## config.mk

```make
export PLATFORM = asap7
export DESIGN_NAME = multicycle_cpu_core
export DESIGN_NICKNAME = d
export VERILOG_FILES = /design/src/rtl/multicycle_cpu_core.sv
export SDC_FILE = /design/constraint.sdc
export NUM_CORES = 1
export LEC_CHECK = 0
export BUFFER_PORTS_ARGS = -buffer_cell BUFx2_ASAP7_75t_R
export CELL_PAD_IN_SITES_DETAIL_PLACEMENT = 0
export CELL_PAD_IN_SITES_GLOBAL_PLACEMENT = 1
export CORE_ASPECT_RATIO = 0.5
export CORE_UTILIZATION = 50
export CORNER = WC
export DETAILED_ROUTE_END_ITERATION = 10
export PLACE_DENSITY_LB_ADDON = 0.15
export SYNTH_ARGS = -nofsm -noshare
export SYNTH_HDL_FRONTEND = slang
export SYNTH_SLANG_ARGS = --single-unit
```

## constraint.sdc

```tcl
# times in ps, capacitances in fF
create_clock -name clk -period 1380 [get_ports clk]
set_input_delay 138 -clock clk [delete_from_list [all_inputs] [get_ports clk]]
set_output_delay 138 -clock clk [all_outputs]
set_load 2 [all_outputs]
```

## src/rtl/multicycle_cpu_core.sv

```systemverilog
// Multi-cycle 16-bit-instruction CPU core: FETCH/DECODE/EXEC/MEM/WB sequencer,
// 4-entry register file, Z/N flags, one-deep link register, dmem and I/O ports.
module multicycle_cpu_core #(
    parameter int DATA_W  = 8,
    parameter int PC_W    = 8,
    parameter int DMEM_AW = 8
) (
    input  logic               clk,
    input  logic               rst_n,
    output logic               imem_req,
    output logic [PC_W-1:0]    imem_addr,
    input  logic [15:0]        imem_rdata,
    input  logic               imem_valid,
    output logic               dmem_req,
    output logic               dmem_we,
    output logic [DMEM_AW-1:0] dmem_addr,
    output logic [DATA_W-1:0]  dmem_wdata,
    input  logic [DATA_W-1:0]  dmem_rdata,
    input  logic               dmem_valid,
    input  logic [DATA_W-1:0]  in_port,
    output logic [DATA_W-1:0]  out_port,
    output logic               out_valid,
    output logic               instr_retired,
    output logic [PC_W-1:0]    pc_out
);

    typedef enum logic [2:0] {
        S_FETCH, S_DECODE, S_EXEC, S_MEM, S_WB
    } state_t;

    typedef enum logic [3:0] {
        OP_NOP, OP_ADD, OP_SUB, OP_NAND, OP_SHL, OP_SHR, OP_OUT, OP_IN,
        OP_MOV, OP_BR, OP_BRC, OP_BSUB, OP_RET, OP_LOAD, OP_STORE, OP_LDI
    } op_t;

    state_t              state, state_nx;
    logic [15:0]         ir;
    logic [DATA_W-1:0]   opa, opb, res, alu_res;
    logic [DATA_W-1:0]   regs [4];
    logic [DATA_W-1:0]   out_q;
    logic [PC_W-1:0]     pc, lr, pc_nx;
    logic                z_flag, n_flag;
    op_t                 op;
    logic [1:0]          ra, rb;
    logic [DATA_W-1:0]   imm_ext;
    logic [PC_W-1:0]     target;
    logic                reg_we, flag_we;

    assign op      = op_t'(ir[15:12]);
    assign ra      = ir[11:10];
    assign rb      = ir[9:8];
    assign imm_ext = DATA_W'(ir[7:0]);
    assign target  = ir[PC_W-1:0];

    // State register
    always_ff @(posedge clk) begin
        if (!rst_n) state <= S_FETCH;
        else        state <= state_nx;
    end

    // Next-state and port outputs
    always_comb begin
        state_nx      = state;
        imem_req      = 1'b0;
        dmem_req      = 1'b0;
        out_valid     = 1'b0;
        instr_retired = 1'b0;
        case (state)
            S_FETCH:  begin
                imem_req = 1'b1;
                if (imem_valid) state_nx = S_DECODE;
            end
            S_DECODE: state_nx = S_EXEC;
            S_EXEC:   state_nx = (op == OP_LOAD || op == OP_STORE) ? S_MEM : S_WB;
            S_MEM:    begin
                dmem_req = 1'b1;
                if (dmem_valid) state_nx = S_WB;
            end
            S_WB:     begin
                instr_retired = 1'b1;
                out_valid     = (op == OP_OUT);
                state_nx      = S_FETCH;
            end
            default:  state_nx = S_FETCH;
        endcase
    end

    assign imem_addr  = pc;
    assign pc_out     = pc;
    assign out_port   = out_q;
    assign dmem_we    = (op == OP_STORE);
    assign dmem_addr  = DMEM_AW'(opb);
    assign dmem_wdata = opa;

    // ALU; shifts by >= DATA_W yield zero by language shift semantics
    always_comb begin
        alu_res = '0;
        case (op)
            OP_ADD:  alu_res = opa + opb;
            OP_SUB:  alu_res = opa - opb;
            OP_NAND: alu_res = ~(opa & opb);
            OP_SHL:  alu_res = opa << opb;
            OP_SHR:  alu_res = opa >> opb;
            OP_IN:   alu_res = in_port;
            OP_MOV:  alu_res = opb;
            OP_LDI:  alu_res = imm_ext;
            default: alu_res = '0;
        endcase
    end

    // Next pc and write enables for the WB edge
    always_comb begin
        pc_nx   = pc + PC_W'(1);
        reg_we  = 1'b0;
        flag_we = 1'b0;
        case (op)
            OP_ADD, OP_SUB, OP_NAND, OP_SHL, OP_SHR: begin
                reg_we  = 1'b1;
                flag_we = 1'b1;
            end
            OP_IN, OP_MOV, OP_LOAD, OP_LDI: reg_we = 1'b1;
            OP_BR, OP_BSUB: pc_nx = target;
            OP_BRC: if (ir[8] ? n_flag : z_flag) pc_nx = target;
            OP_RET: pc_nx = lr;
            default: ;
        endcase
    end

    // Datapath: latch instruction, operands, result; commit architectural state at WB
    always_ff @(posedge clk) begin
        if (!rst_n) begin
            pc     <= '0;
            lr     <= '0;
            z_flag <= 1'b0;
            n_flag <= 1'b0;
            out_q  <= '0;
            ir     <= '0;
            opa    <= '0;
            opb    <= '0;
            res    <= '0;
            for (int unsigned i = 0; i < 4; i++) regs[i] <= '0;
        end else begin
            case (state)
                S_FETCH:  if (imem_valid) ir <= imem_rdata;
                S_DECODE: begin
                    opa <= regs[ra];
                    opb <= regs[rb];
                end
                S_EXEC:   res <= alu_res;
                S_MEM:    if (dmem_valid && op == OP_LOAD) res <= dmem_rdata;
                S_WB:     begin
                    pc <= pc_nx;
                    if (reg_we) regs[ra] <= res;
                    if (flag_we) begin
                        z_flag <= (res == '0);
                        n_flag <= res[DATA_W-1];
                    end
                    if (op == OP_OUT)  out_q <= opa;
                    if (op == OP_BSUB) lr    <= pc + PC_W'(1);
                end
                default: ;
            endcase
        end
    end

endmodule
```

**Yosys cells after proc, flatten, opt, wreduce, memory -nomap -nowiden**

Memory sizes are Yosys's and may differ from the RTL's. A register that Yosys moved wholly into a read port is not among the register bits.
Index checks and enable logic that the tools add are counted.

- Shift operators: 2
- Bitwise gates (word level): 2
- Mux-type cells: 24
- Reductions and logical operators: 17
- Equal/unequal tests: 22
- Add/sub/neg operators: 3

Operators by type and width:

| kind | number |
|---|---|
| $pmux W8 S8 | 1 |
| $eq A4 B4 Y1 const B | 8 |
| $mux W8 | 3 |
| $pmux W8 S3 | 1 |
| $eq A4 B3 Y1 const B | 4 |
| $pmux W8 S2 | 1 |
| $mux W1 | 13 |
| $pmux W3 S4 | 1 |
| $reduce_and A2 Y1 | 6 |
| $mux W3 | 3 |
| $reduce_or A9 Y1 | 1 |
| $add A8 B1 Y8 const B | 1 |
| $add A8 B8 Y8 | 1 |
| $and A8 B8 Y8 | 1 |
| $eq A4 B2 Y1 const B | 2 |
| $logic_not A8 Y1 | 1 |
| $not A8 Y8 | 1 |
| $reduce_or A8 Y1 | 1 |
| $shl A8 B8 Y8 | 1 |
| $shr A8 B8 Y8 | 1 |
| $sub A8 B8 Y8 | 1 |
| $eq A3 B2 Y1 const B | 2 |
| $ne A2 B2 Y1 const B | 3 |
| $reduce_or A5 Y1 | 1 |
| other kinds (10) | 11 |

- Memories: 1
- Input bits: 36
- Word-level logic and storage cells: 79
- Register bits after elaboration: 53
- Output and inout bits: 45
- RAM bits: 32

Memory list:

| memory | words | width | rd ports | clocked after Yosys merged registers in | write ports | line | RTL |
|---|---|---|---|---|---|---|---|
| regs | 4 | 8 | 2 | 2 | 4 | 39 | `logic [DATA_W-1:0] regs [4];` |

**Depth between registers and ports, before layout**

Gate-level depths: netlist (run 1).

- Depth in word-level cells: 9
- Mapped depth: 14

**Least setup slack after synthesis (run 1)**

Ideal clock, no wire load.

- Path kind: register -> register
- Start: register opb[0], in the netlist dmem_addr[0], read port of regs
- End: register res[7]
- Required time: 1,371.8 ps
- Setup time: 8.2 ps
- Setup slack: 625.4 ps
- Data arrival time: 746.4 ps
- Path buffers: 3
- Cell stages (with the launch flop): 14
- Cells stage by stage: DFFHQNx1 > BUFx2 > BUFx2 > OR2x2 > XNOR2x2 > FAx1 > FAx1 > MAJx2 > OA211x2 > AO221x1 > XNOR2x1 > AO21x1 > AO32x1 > BUFx3

- Word-level cells in the longest chain between the ends: 3
- Elaborated cells between the ends (all ways): 6
- Classes of those cells: 2 x add/sub; 2 x shift; 2 x mux

RTL lines:

| item | line | RTL |
|---|---|---|
| start, declared | 38 | `logic [DATA_W-1:0] opa, opb, res, alu_res;` |
| $sub A8 B8 Y8, or another cell as far along | 100 | `OP_SUB: alu_res = opa - opb;` |
| $pmux W8 S8 * | 98 | `case (op)` |
| $pmux W8 S2 * | 143 | `case (state)` |
| end signal, assigned | 149 | `S_EXEC: res <= alu_res;` |
| end signal, assigned | 150 | `S_MEM: if (dmem_valid && op == OP_LOAD) res <= dmem_rdata;` |
| end, declared | 38 |  |

Every way passes the cells marked *; elsewhere a longest branch is shown, timed or not.
A chain may end at the register's enable or synchronous reset.

**Final worst setup path (run 1)**

- Start: register ir[13]
- End: register res[7]

- Word-level cells in the longest chain between the ends: 4
- Elaborated cells between the ends (all ways): 14
- Classes of those cells: 10 x eq/ne; 2 x mux; 2 x reduce/logical

RTL lines:

| item | line | RTL |
|---|---|---|
| start, declared | 37 | `logic [15:0] ir;` |
| start signal, assigned | 144 | `S_FETCH: if (imem_valid) ir <= imem_rdata;` |
| parallel branches: the longest is 4 deep, another holds $pmux W8 S8 | n/a |  |

Several ways; the timed one is not identified.

==> results of run 1 <==
## placed cells by master (no fill, tap or decap), types with 3 or more instances in the layout
cell | Yosys | final
XOR2x2 | 3 | 3
OR2x2 | 10 | 10
OA21x2 | 29 | 29
DFFHQNx1 | 101 | 100
XNOR2x2 | 11 | 11
OR3x1 | 59 | 59
OAI21x1 | 37 | 37
BUFx4 | 0 | 9
MAJx2 | 3 | 3
AND3x1 | 30 | 30
BUFx2 | 131 | 88
OA22x2 | 3 | 3
AO32x1 | 11 | 11
NOR2x1 | 16 | 16
XNOR2x1 | 6 | 6
NAND2x1 | 74 | 74
OA211x2 | 93 | 93
AND4x1 | 13 | 13
OR4x1 | 5 | 5
AND2x2 | 20 | 20
INVx1 | 84 | 84
AO21x1 | 78 | 78
AO221x1 | 16 | 16
## cells by family after synthesis
| group | synth area share |
|---|---|
| compound gates | 0.304 |
| simple gates | 0.212 |
| buf+inv | 0.146 |
| flops | 0.296 |
| xor+xnor | 0.0331 |
| fa+ha+maj | 0.00807 |
## power by group through the flow
stage               clock (uW)  sequential [uW]  combinational, uW
CTS                       43.7             82.4               77.0
floorplan                    0             79.1               77.0
global placement             0             85.4               76.5
finish                    43.2             82.6               77.7
detailed placement           0             85.4               76.7
global route              45.9             83.0               81.0
## critical path, stage by stage (launching register included)
cell and delay (ps):
DFFHQNx1 164, INVx1 75, AND3x1 58, OR2x2 34
XNOR2x2 57, FAx1 56, FAx1 78, MAJx2 69
OA211x2 50, AO221x1 54, XNOR2x1 33, AO21x1 31
AO32x1 44
## final cells by class
type,count,area share
clock buffer,12,0.0155
clock inverter,4,0.00848
inverter,88,0.0401
multi-input combinational,534,0.556
sequential,101,0.295
tap,72,0.0211
timing repair buffer,87,0.0636
## layer usage
| layer | share of wire | GRT usage | vias up |
|---|---|---|---|
| M1 | - | - | 2847 |
| M2 | 0.43 | 0.284 | 4177 |
| M3 | 0.44 | 0.198 | 546 |
| M4 | 0.10 | 0.0324 | 77 |
| M5 | 0.027 | 0.0269 | 0 |
| M6 | 0 | 0 | 0 |
| M7 | 0 | 0 | - |
## sequential cells by signal (all words and copies together) (netlist names)
register	flops
state	3
n_flag	1
dmem_addr	8
regs	32
imem_addr	8
out_port	8
dmem_wdata	8
ir	16
res	8
lr	8
z_flag	1
## per-stage QoR
stage | worst slack (ps) | instance area, um2
6_report | 576 | 99.7
4_1_cts | 574 | 99.7
2_1_floorplan | 625 | 99.4
3_5_place_dp | 584 | 97.3
3_3_place_gp | 598 | 97.3
5_1_grt | 542 | 99.7
## worst paths after layout
kind | endpoint | depth (start not counted)
max reg2reg | res[7] | 12
min | regs[3][2] | 1
max | res[7] | 12
min reg2reg | regs[3][2] | 1
==> flow_metrics.env, run 1 <==
export IMPL_power_leakage_uw=1.33
export IMPL_n_antenna_cell=0
export IMPL_fin_hold_ws_ps=75.6
export IMPL_area_delta_synth_final_pct=0.308
export IMPL_switchingPower_uw=70.4
export IMPL_max_freq_mhz=1240
export IMPL_drt_initial_drc_count=203
export IMPL_cp_arrival_ps=911
export IMPL_worstSetupPathType="reg2reg"
export IMPL_path_clk_slew_ps=48
export IMPL_combPwrFrac=0.382
export IMPL_power_total_uw=203
export IMPL_gp_congestion=0.608
export IMPL_wl_per_cell_um=2.72
export IMPL_via_per_inst=8.52
export IMPL_layout_min_cycle_time_ps=804
export IMPL_drive_gt1_frac=0.350
export IMPL_track_usage=0.111
export IMPL_ys_ff_latch=101
export IMPL_hold_path_startpoint="regs[3][2]"
export IMPL_yosysSeqAreaShare=0.296
export IMPL_cts_hold_buf=0
export IMPL_regArea_um2=29.5
export IMPL_setup_tns_ps=0
export IMPL_cts_buffers=9
export IMPL_postCtsSetupRepairBufs=0
export IMPL_startpoint="ir[13]"
export IMPL_clock_power_share=0.212
export IMPL_status="finished, final reports clean"
export IMPL_synth_top_cell_area_share=0.296
export IMPL_yosysWarnings=1
export IMPL_fin_cells=898
export IMPL_setup_viol=0
export IMPL_worstSkewPairLatency_ps=105
export IMPL_cts_resized=0
export IMPL_synth_top_area_cell="DFFHQNx1"
export IMPL_switching_share=0.346
export IMPL_grt_pass1_vias=6594
export IMPL_finalHoldViolCount=0
export IMPL_numClockSinks=101
export IMPL_tightest_slew_ps=238
export IMPL_crit_reg2reg_launch="ir[13]"
export IMPL_final_core_util=0.516
export IMPL_rsz0062_at_grt="no"
export IMPL_wl_um=2440
export IMPL_reg2reg_slack_ps=576
export IMPL_p_int_uw=132
export IMPL_dieArea_um2=263
export IMPL_powerDensity_nw_per_um2=2040
export IMPL_cp_start_kind="flop"
export IMPL_io_pins=81
export IMPL_place_inst=882
export IMPL_grt_ovfl_total=0
export IMPL_root_buffer="BUFx4"
export IMPL_hpwl_um=1740
export IMPL_sequentialPowerShare=0.406
export IMPL_grt_max_degree=46
export IMPL_drt_first_pass_iters=4
export IMPL_synth_most_common_cell="BUFx2"
export IMPL_coreArea_um2=193
export IMPL_synth_cell_types=43
export IMPL_start_util=0.515
export IMPL_multi_input_area_um2=55.4
export IMPL_ys_top_cells_by_count="131 x BUFx2, 101 x DFFHQNx1, 93 x OA211x2"
export IMPL_cp_max_fo=17
export IMPL_die_x_um=21.9
export IMPL_synth_area_leaders="DFFHQNx1 30%, OA211x2 11%, BUFx2 9.6%"
export IMPL_drc=0
export IMPL_required_ps=1488
export IMPL_wl_m4_um=249
export IMPL_ir_drop_uv=722
export IMPL_cts_tree="done"
export IMPL_layout_nets=859
export IMPL_placementRows=36
export IMPL_hold_class="reg2reg"
export IMPL_ant_nets=0
export IMPL_nFillCells=1081
export IMPL_syn_nets=900
export IMPL_die_h_um=12.0
export IMPL_vias=7647
export IMPL_maxCapViolCount=0
export IMPL_grt_pass1_wl_um=3670
export IMPL_io_buffers=80
export IMPL_slew_headroom=0.257
export IMPL_clock_skew_ps=9.47
export IMPL_slew_viol_final=0
export IMPL_avgSynthCellArea_um2=0.115
export IMPL_syn_area_um2=99.4
export IMPL_cts_path_max_buffers=2
export IMPL_wl_m3_um=1080
export IMPL_async_flop_share=0
export IMPL_critical_path_endpoint_type="flop"
export IMPL_htree_levels=3
export IMPL_synth_cells=862
export IMPL_final_period_utilization=0.582
export IMPL_wl_m2_um=1050
export IMPL_synth_ff_type="DFFHQNx1"
(Power assumes the default switching activity.)
==> run 2, diff against run 1 <==
--- a/config.mk
+++ b/config.mk
@@ -5,11 +5,12 @@
 export SDC_FILE = /design/constraint.sdc
 export NUM_CORES = 1
 export LEC_CHECK = 0
+export ABC_AREA = 1
 export BUFFER_PORTS_ARGS = -buffer_cell BUFx2_ASAP7_75t_R
 export CELL_PAD_IN_SITES_DETAIL_PLACEMENT = 0
 export CELL_PAD_IN_SITES_GLOBAL_PLACEMENT = 1
 export CORE_ASPECT_RATIO = 0.5
-export CORE_UTILIZATION = 50
+export CORE_UTILIZATION = 47
 export CORNER = WC
 export DETAILED_ROUTE_END_ITERATION = 10
 export PLACE_DENSITY_LB_ADDON = 0.15
==> constraint.sdc (replaced) <==
# times in ps, capacitances in fF
create_clock -name clk -period 837 [get_ports clk]
set_input_delay 83.7 -clock clk [delete_from_list [all_inputs] [get_ports clk]]
set_output_delay 83.7 -clock clk [all_outputs]
set_load 2 [all_outputs]
==> flow_metrics.env, run 2 <==
export IMPL_io_buffers=80
export IMPL_coreArea_um2=214
export IMPL_setup_viol=0
export IMPL_path_cells="NOR2x2, NAND2x2, NAND2x1, XOR2x2, FAx1, FAx1, NOR3x1, OAI21x1, AND2x2, NOR3x1, OAI21x1, AOI21x1"
export IMPL_drive_gt1_frac=0.337
export IMPL_maxCapViolCount=0
export IMPL_cpPeakStageDelay_ps=147
export IMPL_top_regs="regs: 32 flops, ir: 16 flops"
export IMPL_critical_path_endpoint_type="flop"
export IMPL_slew_headroom=0.277
export IMPL_max_freq_mhz=1410
export IMPL_dp_slack_ps=137
export IMPL_hold_class="in2reg"
export IMPL_multi_input_area_um2=61.0
export IMPL_drt_first_pass_iters=4
export IMPL_combPwrFrac=0.447
export IMPL_grt_pass1_vias=6760
export IMPL_busiest_layer="M2"
export IMPL_synth_most_common_cell="INVx1"
export IMPL_yosysWarnings=1
export IMPL_setup_ws_ps=129
export IMPL_cts_buffers=9
export IMPL_required_ps=914
export IMPL_synth_ff_type="DFFHQNx1"
export IMPL_hpwl_um=1950
export IMPL_powerDensity_nw_per_um2=3540
export IMPL_clock_power_share=0.183
export IMPL_numClockSinks=101
export IMPL_wl_m2_um=1130
export IMPL_ys_ff_latch=101
export IMPL_via_per_inst=7.82
export IMPL_die_h_um=12.5
export IMPL_setup_tns_ps=0
export IMPL_vias=7627
export IMPL_n_antenna_cell=0
export IMPL_m3_usage=0.201
export IMPL_final_period_utilization=0.845
export IMPL_cp_arrival_ps=784
export IMPL_grt_max_degree=34
export IMPL_die_x_um=22.9
export IMPL_layout_commonest_cell="INVx1"
export IMPL_slowest_stage="DFFHQNx1"
export IMPL_gp_congestion=0.592
export IMPL_cp_max_fo=8
export IMPL_tightest_slew_ps=231
export IMPL_cts_path_max_buffers=2
export IMPL_wl_per_cell_um=2.57
export IMPL_worstSetupPathType="reg2reg"
export IMPL_finalHoldViolCount=0
export IMPL_track_usage=0.107
export IMPL_avgSynthCellArea_um2=0.117
export IMPL_top_register="regs"
export IMPL_drt_initial_drc_count=100
export IMPL_gr_usage_m2=0.269
export IMPL_layout_nets=932
export IMPL_clock_skew_ps=8.68
export IMPL_synth_top_area_cell="DFFHQNx1"
export IMPL_placementRows=38
export IMPL_switching_share=0.401
export IMPL_sequentialPowerShare=0.370
export IMPL_cp_start_kind="flop"
export IMPL_ant_nets=0
export IMPL_ir_drop_uv=1020
export IMPL_power_leakage_uw=1.38
export IMPL_dieArea_um2=286
export IMPL_grt_ovfl_total=0
export IMPL_rsz0062_at_grt="no"
export IMPL_nFillCells=1194
export IMPL_final_cell_mix="112 x INVx1, 108 x OA21x2, 101 x DFFHQNx1, 88 x BUFx2, 83 x NAND2x1"
export IMPL_syn_area_um2=103
export IMPL_slew_viol_final=0
export IMPL_synth_top_cell_area_share=0.286
export IMPL_layout_min_cycle_time_ps=708
export IMPL_grt_util_m4=0.0286
export IMPL_wl_m3_um=1130
export IMPL_wl_m4_um=198
export IMPL_synth_cell_types=39
export IMPL_cts_resized=0
export IMPL_grt_pass1_wl_um=3750
export IMPL_status="finished, final reports clean"
export IMPL_root_buffer="BUFx4"
export IMPL_switchingPower_uw=151
export IMPL_area_delta_synth_final_pct=3.54
export IMPL_p_int_uw=225
export IMPL_yosysSeqAreaShare=0.286
export IMPL_worstSkewPairLatency_ps=104
export IMPL_path_clk_slew_ps=44
export IMPL_syn_nets=915
export IMPL_drc=0
export IMPL_async_flop_share=0
export IMPL_htree_levels=3
export IMPL_largest_register_ffs=32
export IMPL_wl_um=2510
export IMPL_cts_hold_buf=0
export IMPL_ys_top_cells_by_count="113 x INVx1, 108 x OA21x2, 101 x DFFHQNx1"
export IMPL_synth_cells=877
export IMPL_postCtsSetupRepairBufs=0
export IMPL_cts_tree="done"
export IMPL_regArea_um2=29.5
export IMPL_synth_area_leaders="DFFHQNx1 29%, OA21x2 11%, NAND2x1 7.1%"
export IMPL_io_pins=81
export IMPL_start_util=0.481
[run 2: through the flow]
stage               instances  utilization  total power, uW  hold slack [ps]  instance area [um2]
global placement          959        0.489              312             77.7                  105
global route              975        0.498              391             16.2                  106
finish                    975        0.498              377             25.6                  106
floorplan                 877            -              295             75.2                  103
detailed placement        959        0.489              313             77.7                  105
CTS                       975        0.498              378             22.2                  106
[run 2: worst max-delay path, delay by kind of cell (launching register included)]
| kind | cells | cell delay (ps) |
|---|---|---|
| AOI/OAI and AO/OA | 3 | 68 |
| DFF | 1 | 147 |
| xor gates and xnor gates | 1 | 49 |
| adders and majority gates | 2 | 164 |
| and+or+nand+nor | 6 | 251 |
[run 2: path summary, 6_finish.rpt]
kind | startpoint | to | slack, ps | cells past startpoint
worst min register to register | regs[0][5] | regs[0][5] | 77 | 1
worst min-delay path | imem_rdata[8] | ir[8] | 26 | 2
worst max register to register | ir[13] | res[5] | 129 | 12
worst max-delay path | ir[13] | res[5] | 129 | 12
[run 2: power by group through the flow]
stage / Sequential, uW / Clock (uW) / Combinational [uW]
after floorplan: 136 / 0 / 159
after global placement: 144 / 0 / 168
after detailed placement: 144 / 0 / 168
after CTS: 139 / 69.6 / 169
after global routing: 140 / 73.2 / 177
final: 140 / 68.9 / 169
[run 2: cells by family (layout without fill, tap and decap cells)]
family | after synthesis | in the layout | synth area share
buffers and inverters | 203 | 225 | 0.120
adders and majority gates | 2 | 2 | 0.00397
DFF | 101 | 101 | 0.286
AOI/OAI and AO/OA | 324 | 324 | 0.349
xor gates and xnor gates | 11 | 11 | 0.0172
and+or+nand+nor | 236 | 236 | 0.224
[run 2: cell type report]
type                       count  share of cell area
clock inverter                 3             0.00274
clock buffer                  13              0.0151
tap                           76              0.0208
timing repair buffer          87              0.0596
inverter                     122              0.0523
multi-input combinational    573               0.573
sequential                   101               0.277
[run 2: metal layers]
layer | up-vias | share of wire
M7 | - | 0
M6 | 0 | 0
M1 | 2949 | -
M5 | 0 | 0.022
M3 | 394 | 0.45
M2 | 4219 | 0.45
M4 | 65 | 0.079
==> run 3, diff against run 2 <==
==> constraint.sdc (replaced) <==
# times in ps, capacitances in fF
create_clock -name clk -period 700 [get_ports clk]
set_input_delay 70 -clock clk [delete_from_list [all_inputs] [get_ports clk]]
set_output_delay 70 -clock clk [all_outputs]
set_load 2 [all_outputs]
==> flow_metrics.env, run 3 (synthesis gave the netlist of run 2 again) <==
export IMPL_required_ps=775
export IMPL_status="finished, final reports clean"
export IMPL_root_buffer="BUFx4"
export IMPL_cts_buffers=9
export IMPL_cts_tree="done"
export IMPL_dieArea_um2=286
export IMPL_coreArea_um2=214
export IMPL_path_clk_slew_ps=44
export IMPL_start_util=0.481
export IMPL_worstSetupPathType="reg2reg"
export IMPL_regArea_um2=29.5
export IMPL_setup_tns_ps=0
export IMPL_nFillCells=1180
export IMPL_maxCapViolCount=0
export IMPL_combPwrFrac=0.472
export IMPL_vias=7666
export IMPL_worstSkewPairLatency_ps=101
export IMPL_whs_path_depth=2
export IMPL_crit_reg2reg_launch="ir[12]"
export IMPL_cp_arrival_ps=723
export IMPL_grt_max_degree=33
export IMPL_cts_path_max_buffers=2
export IMPL_io_buffers=80
export IMPL_wl_per_cell_um=2.53
export IMPL_layout_commonest_cell="INVx1"
export IMPL_cp_start_kind="flop"
export IMPL_startpoint="ir[12]"
export IMPL_r2r_end="res[4]"
export IMPL_finalHoldViolCount=0
export IMPL_setup_viol=0
export IMPL_drive_gt1_frac=0.341
export IMPL_powerDensity_nw_per_um2=4090
export IMPL_largest_register_ffs=32
export IMPL_grt_pass1_vias=6788
export IMPL_layout_nets=940
export IMPL_switchingPower_uw=180
export IMPL_hpwl_um=1960
export IMPL_slowest_stage="DFFHQNx1"
export IMPL_critical_path_endpoint_type="flop"
export IMPL_cpPeakStageDelay_ps=109
export IMPL_slew_viol_final=0
export IMPL_numClockSinks=101
export IMPL_r2r_cells=14
export IMPL_cts_resized=0
export IMPL_area_delta_synth_final_pct=3.49
export IMPL_top_regs="regs: 32 flops, ir: 16 flops"
export IMPL_drt_first_pass_iters=3
export IMPL_grt_pass1_wl_um=3780
export IMPL_grt_ovfl_total=0
export IMPL_rsz0062_at_grt="no"
export IMPL_path_cells="INVx6, NOR2x2, NAND2x2, NAND2x1, XOR2x2, FAx1, INVx1, AOI21x1, NOR2x1, AOI21x1, XOR2x2, OAI21x1, NAND2x1, AOI21x1"
export IMPL_htree_levels=3
export IMPL_setup_ws_ps=51.8
export IMPL_cp_max_fo=8
export IMPL_sequentialPowerShare=0.377
export IMPL_tightest_slew_ps=217
export IMPL_max_freq_mhz=1540
export IMPL_p_int_uw=254
export IMPL_track_usage=0.106
export IMPL_final_period_utilization=0.926
export IMPL_slew_headroom=0.323
export IMPL_drc=0
export IMPL_cp_endpoint="res[4]"
export IMPL_switching_share=0.413
export IMPL_postCtsSetupRepairBufs=0
export IMPL_ant_nets=0
export IMPL_clock_skew_ps=7.87
export IMPL_reg2reg_slack_ps=52
export IMPL_via_per_inst=7.82
export IMPL_cp_common_cell="AOI21x1"
export IMPL_hold_class="in2reg"
export IMPL_die_x_um=22.9
export IMPL_n_antenna_cell=0
export IMPL_clock_power_share=0.150
export IMPL_top_register="regs"
export IMPL_io_pins=81
export IMPL_multi_input_area_um2=61.0
export IMPL_die_h_um=12.5
export IMPL_placementRows=38
export IMPL_final_cell_mix="112 x INVx1, 108 x OA21x2, 101 x DFFHQNx1, 95 x BUFx2, 83 x NAND2x1"
export IMPL_cts_hold_buf=0
export IMPL_power_leakage_uw=1.38
export IMPL_gp_congestion=0.596
export IMPL_ir_drop_uv=1200
export IMPL_wl_um=2480
export IMPL_layout_min_cycle_time_ps=648
export IMPL_drt_initial_drc_count=144
export IMPL_dp_slack_ps=61.7
[run 3: power by group through the flow]
stage	combinational, uW	sequential [uW]	clock, uW
after floorplan	190	163	0
after global placement	204	170	0
after detailed placement	205	170	0
after CTS	205	164	66.2
after global routing	216	165	70.5
final	206	164	65.4
[run 3: worst min path at each step]
| stage | end | from |
|---|---|---|
| 2_1_floorplan | regs[0][0] | regs[0][0] |
| 3_3_place_gp | regs[1][4] | regs[1][4] |
| 3_5_place_dp | regs[1][4] | regs[1][4] |
| 4_1_cts | ir[7] | imem_rdata[7] |
| 5_1_grt | ir[7] | imem_rdata[7] |
| 6_report | ir[7] | imem_rdata[7] |
[run 3: stage by stage]
step / instance area (um2) / power (uW) / instances / hold slack, ps / util
finish: 106 / 436 / 980 / 13.5 / 0.498
global route: 106 / 452 / 980 / 3.34 / 0.498
CTS: 106 / 436 / 980 / 9.84 / 0.498
detailed placement: 105 / 375 / 967 / 77.8 / 0.492
global placement: 105 / 375 / 967 / 78.5 / 0.492
floorplan: 103 / 353 / 877 / 75.2 / -
[run 3: critical path, delay by kind of cell, from the launching register on]
| kind | cells | cell delay (ps) |
|---|---|---|
| AO/OA/AOI/OAI | 4 | 100 |
| XOR/XNOR | 2 | 97 |
| adder cells (fa/ha/maj) | 1 | 91 |
| buffers and inverters | 2 | 77 |
| flip-flops | 1 | 109 |
| AND/OR/NAND/NOR | 5 | 146 |
[run 3: final cells by class]
type / count / area share
Multi-Input combinational cell: 573 / 0.573
Sequential cell: 101 / 0.277
Timing Repair Buffer: 95 / 0.0651
Inverter: 122 / 0.0523
Tap cell: 76 / 0.0208
Clock buffer: 9 / 0.00863
Clock inverter: 4 / 0.00315
[run 3: routing by layer]
metal,vias to the layer above,wire [um],global-route usage
M2,4189,1120,0.280
M7,-,0,0
M4,60,236,0.0274
M6,0,1,0
M1,2962,-,-
M5,2,52,0.0192
M3,453,1080,0.191
